File: config.mk
export PLATFORM = asap7
export DESIGN_NAME = rect_cmd_sequencer
export DESIGN_NICKNAME = d
export VERILOG_FILES = /design/src/rtl/rect_cmd_sequencer.sv
export SDC_FILE = /design/constraint.sdc
export NUM_CORES = 1
export LEC_CHECK = 0
export BUFFER_PORTS_ARGS = -buffer_cell BUFx2_ASAP7_75t_R
export CORE_ASPECT_RATIO = 1.2
export CORE_MARGIN = 1.2
export CORE_UTILIZATION = 45
export CORNER = TC
export DETAILED_ROUTE_END_ITERATION = 16
export HOLD_SLACK_MARGIN = 12.0
export MAX_ROUTING_LAYER = M5
export PLACE_DENSITY = 0.66
export SYNTH_ARGS = -nofsm -noshare
export SYNTH_HDL_FRONTEND = slang
export SYNTH_SLANG_ARGS = --single-unit
File: constraint.sdc
# times in ps, capacitances in fF
create_clock -name clock -period 810 [get_ports clock]
set_input_delay 121.5 -clock clock [delete_from_list [all_inputs] [get_ports clock]]
set_output_delay 121.5 -clock clock [all_outputs]
set_load 0.5 [all_outputs]
File: src/rtl/rect_cmd_sequencer.sv
// Buffers rectangle draw commands in a small FIFO and issues them one at a time
// to the rectangle renderer, holding enable for the whole draw.
module rect_cmd_sequencer #(
  parameter int unsigned DEPTH = 8,
  parameter int unsigned X_W   = 9,
  parameter int unsigned Y_W   = 8,
  parameter int unsigned C_W   = 3
) (
  input  logic                             clock,
  input  logic                             reset,
  input  logic                             cmd_valid,
  output logic                             cmd_ready,
  input  logic [X_W-1:0]                   cmd_origin_x,
  input  logic [Y_W-1:0]                   cmd_origin_y,
  input  logic [X_W-1:0]                   cmd_width,
  input  logic [Y_W-1:0]                   cmd_height,
  input  logic [C_W-1:0]                   cmd_back_color,
  input  logic                             cmd_border,
  input  logic [C_W-1:0]                   cmd_border_color,
  input  logic                             flush,
  output logic                             r_enable,
  output logic [X_W-1:0]                   r_origin_x,
  output logic [Y_W-1:0]                   r_origin_y,
  output logic [X_W-1:0]                   r_width,
  output logic [Y_W-1:0]                   r_height,
  output logic [C_W-1:0]                   r_back_color,
  output logic                             r_border,
  output logic [C_W-1:0]                   r_border_color,
  input  logic                             r_done,
  output logic [$clog2(DEPTH):0]           queue_count,
  output logic                             busy,
  output logic                             cmd_dropped
);

  localparam int unsigned PTR_W = $clog2(DEPTH);
  localparam int unsigned CNT_W = PTR_W + 1;

  typedef struct packed {
    logic [X_W-1:0] origin_x;
    logic [Y_W-1:0] origin_y;
    logic [X_W-1:0] width;
    logic [Y_W-1:0] height;
    logic [C_W-1:0] back_color;
    logic           border;
    logic [C_W-1:0] border_color;
  } rect_t;

  typedef enum logic [2:0] {
    IDLE    = 3'd0,
    LOAD    = 3'd1,
    ARM     = 3'd2,
    DRAW    = 3'd3,
    RELEASE = 3'd4
  } state_t;

  rect_t             mem [DEPTH];
  rect_t             cmd_in;
  rect_t             head;
  logic [PTR_W-1:0]  wr_ptr;
  logic [PTR_W-1:0]  rd_ptr;
  logic [CNT_W-1:0]  count;
  state_t            state;
  state_t            state_nxt;
  logic              push_fire;
  logic              push_zero;
  logic              push_store;
  logic              pop;
  logic              enable_nxt;

  assign cmd_in = '{origin_x:     cmd_origin_x,
                    origin_y:     cmd_origin_y,
                    width:        cmd_width,
                    height:       cmd_height,
                    back_color:   cmd_back_color,
                    border:       cmd_border,
                    border_color: cmd_border_color};

  assign cmd_ready   = (count < CNT_W'(DEPTH));
  assign push_fire   = cmd_valid && cmd_ready;
  assign push_zero   = (cmd_width == '0) || (cmd_height == '0);
  // Zero-size commands are consumed but never stored; flush wins over a push.
  assign push_store  = push_fire && !push_zero && !flush;
  assign pop         = (state == LOAD);
  assign head        = mem[rd_ptr];
  assign queue_count = count;
  assign busy        = (state != IDLE) || (count != '0);

  // Storage array needs no reset: contents are only read behind a nonzero count.
  always_ff @(posedge clock) begin
    if (push_store) begin
      mem[wr_ptr] <= cmd_in;
    end
  end

  // FIFO pointers and occupancy; pointers wrap naturally at DEPTH.
  always_ff @(posedge clock or posedge reset) begin
    if (reset) begin
      wr_ptr <= '0;
      rd_ptr <= '0;
      count  <= '0;
    end else if (flush) begin
      wr_ptr <= '0;
      rd_ptr <= '0;
      count  <= '0;
    end else begin
      wr_ptr <= wr_ptr + PTR_W'(push_store);
      rd_ptr <= rd_ptr + PTR_W'(pop);
      count  <= count + CNT_W'(push_store) - CNT_W'(pop);
    end
  end

  always_ff @(posedge clock or posedge reset) begin
    if (reset) begin
      state <= IDLE;
    end else begin
      state <= state_nxt;
    end
  end

  // ARM ignores r_done so a done left over from the previous draw is never taken.
  always_comb begin
    state_nxt  = state;
    enable_nxt = 1'b0;
    unique case (state)
      IDLE: begin
        if ((count != '0) && !flush) state_nxt = LOAD;
      end
      LOAD: begin
        state_nxt = ARM;
      end
      ARM: begin
        enable_nxt = 1'b1;
        state_nxt  = DRAW;
      end
      DRAW: begin
        enable_nxt = 1'b1;
        if (r_done) state_nxt = RELEASE;
      end
      RELEASE: begin
        if ((count != '0) && !flush) state_nxt = LOAD;
        else                         state_nxt = IDLE;
      end
      default: begin
        state_nxt = IDLE;
      end
    endcase
  end

  // Renderer-facing registers; attributes change only when leaving LOAD.
  always_ff @(posedge clock or posedge reset) begin
    if (reset) begin
      r_enable       <= 1'b0;
      r_origin_x     <= '0;
      r_origin_y     <= '0;
      r_width        <= '0;
      r_height       <= '0;
      r_back_color   <= '0;
      r_border       <= 1'b0;
      r_border_color <= '0;
      cmd_dropped    <= 1'b0;
    end else begin
      r_enable    <= enable_nxt;
      cmd_dropped <= push_fire && push_zero;
      if (pop) begin
        r_origin_x     <= head.origin_x;
        r_origin_y     <= head.origin_y;
        r_width        <= head.width;
        r_height       <= head.height;
        r_back_color   <= head.back_color;
        r_border       <= head.border;
        r_border_color <= head.border_color;
      end
    end
  end

endmodule

==> impl_metrics.toml <==
[global_routing]
grt_pass1_vias = 14700
grt-ovfl-total = 0
grt_usage = 0.108
gr-max-usage-layer = "M2"
grt_use_m3 = 0.169
grt_pass1_wl_mm = 7.70
m4_usage = 0.0150
grt_start_max_net_pins = 142
m2_usage = 0.204

[floorplanning]
core_um2 = 576
die_h_um = 28.9
pin_count = 95
fp.dieArea_um2 = 707
start_util = 0.457
die_w_um = 24.5
row_count = 97

[finish]
n_antenna_cell = 0
final_util = 0.468
most-common-layout-cells = "328 x DFFHQNx1, 287 x NOR2x1, 263 x AO21x2"
area_growth_pct = 2.45
final_common_cell = "DFFHQNx1"
nNetsFinal = 2053
final_layout_size_suffix_gt1_frac = 0.323
final_area_um2 = 269

[power_and_ir_drop]
leakage_uw = 0.240
max-vdd-ir-drop_mv = 6.08
p_per_area_nw_per_um2 = 7270

[yosys]
ys_seq_area_frac = 0.444
synth_cell_types = 28
synthCells = 1978
syn_area_um2 = 263
synth-warning-count = 1
synth_flop_cell = "DFFHQNx1"
yosys_register_bits = 384
synth-async-reset-ratio = 0.146
avgSynthCellArea_um2 = 0.133

[place]
gp_congestion = 0.568
place.detailed.hpwl_mm = 2.77
placed_area_um2 = 260
port_buffers = 94

[route]
initialDrtViolationCount = 305
vias = 15900
wirelength_mm = 4.90
drc = 0
ant_nets = 0
via_per_inst = 7.20
wl_per_cell_um = 2.21
dr.pass1.iters = 4

[clocking]
ctsHoldBuffers = 0
cts.clk_slew.worst_paths_ps = 17
cts_tree = "done"
cts_setup_buffers = 0
cts_max_level = 1
clk_latency_ps = 91
numCtsBuffers = 21
cts_resized = 0
clk_path_buf_depth = 3
clockRootBuffer = "BUFx8"
clock_sinks = 384

[hold_path]
min_to = "state[2]"
holdCritStartpoint = "r_done"
holdPathStages = 2
hold_path_class = "input pin to flip-flop"

[outcome]
outcome = "complete, but fails checks"
failed_checks = "max-slew violations"

[setup_path]
r2r_start = "rd_ptr[0]"
crit_fanout = 86
critical_path_class = "flip-flop to flip-flop"
ff2ff_setup_slack_ps = 300
reg2reg_to = "r_border"
critPathRequiredTime_ps = 890
r2r_cells = 7
worstSetupStartpointType = "flip-flop"
cp.arrival_ps = 590
worstSetupEndpointType = "flip-flop"

[sta]
final.setup.tns_ps = 0
rsz0062_at_grt = "false"
slew_headroom = -0.688
fmax_mhz = 1960
fin_crit_ps = 510
worst_slew_pin_slew_ps = 540
period_share = 0.629
setup_viol = 0
slew_viol_final = 106
skew_ps = 9.49
hold_viol_final = 0

[job]
maxCapViolCount = 0
cells by family after synthesis:
family / count (synthesis) / share of synthesized area
AO/OA/AOI/OAI: 542 / 0.216
flip-flops: 384 / 0.444
XOR/XNOR: 7 / 0.00427
AND/OR/NAND/NOR: 658 / 0.221
other: 1 / 0.000166
buffers and inverters: 385 / 0.114
adder cells (fa/ha/maj): 1 / 0.000776
critical path, stage by stage (launching register included):
cell and delay (ps):
DFFASRHQNx1 55, BUFx3 94, INVx2 82, BUFx3 82
OA211x2 73, OR3x1 30, AND3x1 25, AO21x1 26
stage by stage:
step | setup WS, ps | power, uW | hold WS (ps) | cells
3_5_place_dp | 302 | 1540 | 65.2 | 2177
6_report | 300 | 1960 | 48.9 | 2214
5_1_grt | 281 | 2030 | 43.5 | 2214
3_3_place_gp | 304 | 1530 | 65.4 | 2177
2_1_floorplan | 366 | 1460 | 64.3 | 2033
4_1_cts | 305 | 1970 | 42.8 | 2214
state kept, by name, indices dropped and copies added (netlist names):
signal,count
wr_ptr,3
mem,328
r_origin_y,8
cmd_dropped,1
rd_ptr,3
r_back_color,3
r_height,8
queue_count,4
r_enable,1
r_border,1
r_border_color,3
r_width,9
state,3
r_origin_x,9
layout make-up:
cell class                 count  area (um2)
clock buffer                  36        9.49
clock inverter                 1       0.102
fill                        2841         306
inverter                     223        9.80
multi-input combinational   1208         116
sequential                   384         117
tap                          194        5.66
tie                           56        2.45
timing repair buffer         112        8.95
layer usage:
metal | vias to the layer above | wire length, um
M1 | 6434 | -
M2 | 8860 | 2140
M3 | 559 | 2340
M4 | 86 | 301
M5 | 0 | 113
M6 | 0 | 0
M7 | - | 0
worst max path at each step:
stage | slack, ps | cells after the start | from | end
after global routing | 281 | 7 | rd_ptr[0] | r_border
after CTS | 305 | 7 | rd_ptr[0] | r_border
after floorplan | 366 | 10 | cmd_width[1] | queue_count[2]
after global placement | 304 | 7 | flush | mem[5][28]
final | 300 | 7 | rd_ptr[0] | r_border
after detailed placement | 302 | 7 | flush | mem[5][29]
where the power goes:
part	internal, uW	switching, uW	leakage [uW]	total [uW]
clock	247	194	0.0148	441
sequential	784	90.5	0.0808	874
combinational	381	264	0.144	645
total	1410	548	0.240	1960
synthesized netlist by cell type, types with 2 or more instances:
| cell type | n | area [um2] |
|---|---|---|
| AND4x1 | 4 | 0.408 |
| NAND2x1 | 210 | 18.4 |
| OA211x2 | 166 | 19.4 |
| XNOR2x2 | 7 | 1.12 |
| DFFASRHQNx1 | 56 | 21.2 |
| AND3x1 | 45 | 3.94 |
| DFFHQNx1 | 328 | 95.6 |
| OAI21x1 | 2 | 0.233 |
| OR4x1 | 4 | 0.408 |
| OR5x1 | 2 | 0.233 |
| BUFx3 | 7 | 0.612 |
| BUFx4f | 24 | 2.80 |
| OA21x2 | 43 | 4.39 |
| OR3x1 | 85 | 7.44 |
| BUFx6f | 11 | 1.60 |
| AO21x1 | 68 | 5.95 |
| INVx1 | 223 | 9.75 |
| NOR2x1 | 287 | 25.1 |
| BUFx12f | 34 | 8.92 |
| AND4x2 | 7 | 0.816 |
| BUFx2 | 86 | 6.27 |
| AND2x2 | 11 | 0.962 |
| AO21x2 | 263 | 26.8 |
Note: power is estimated with default switching activity, not from simulation.
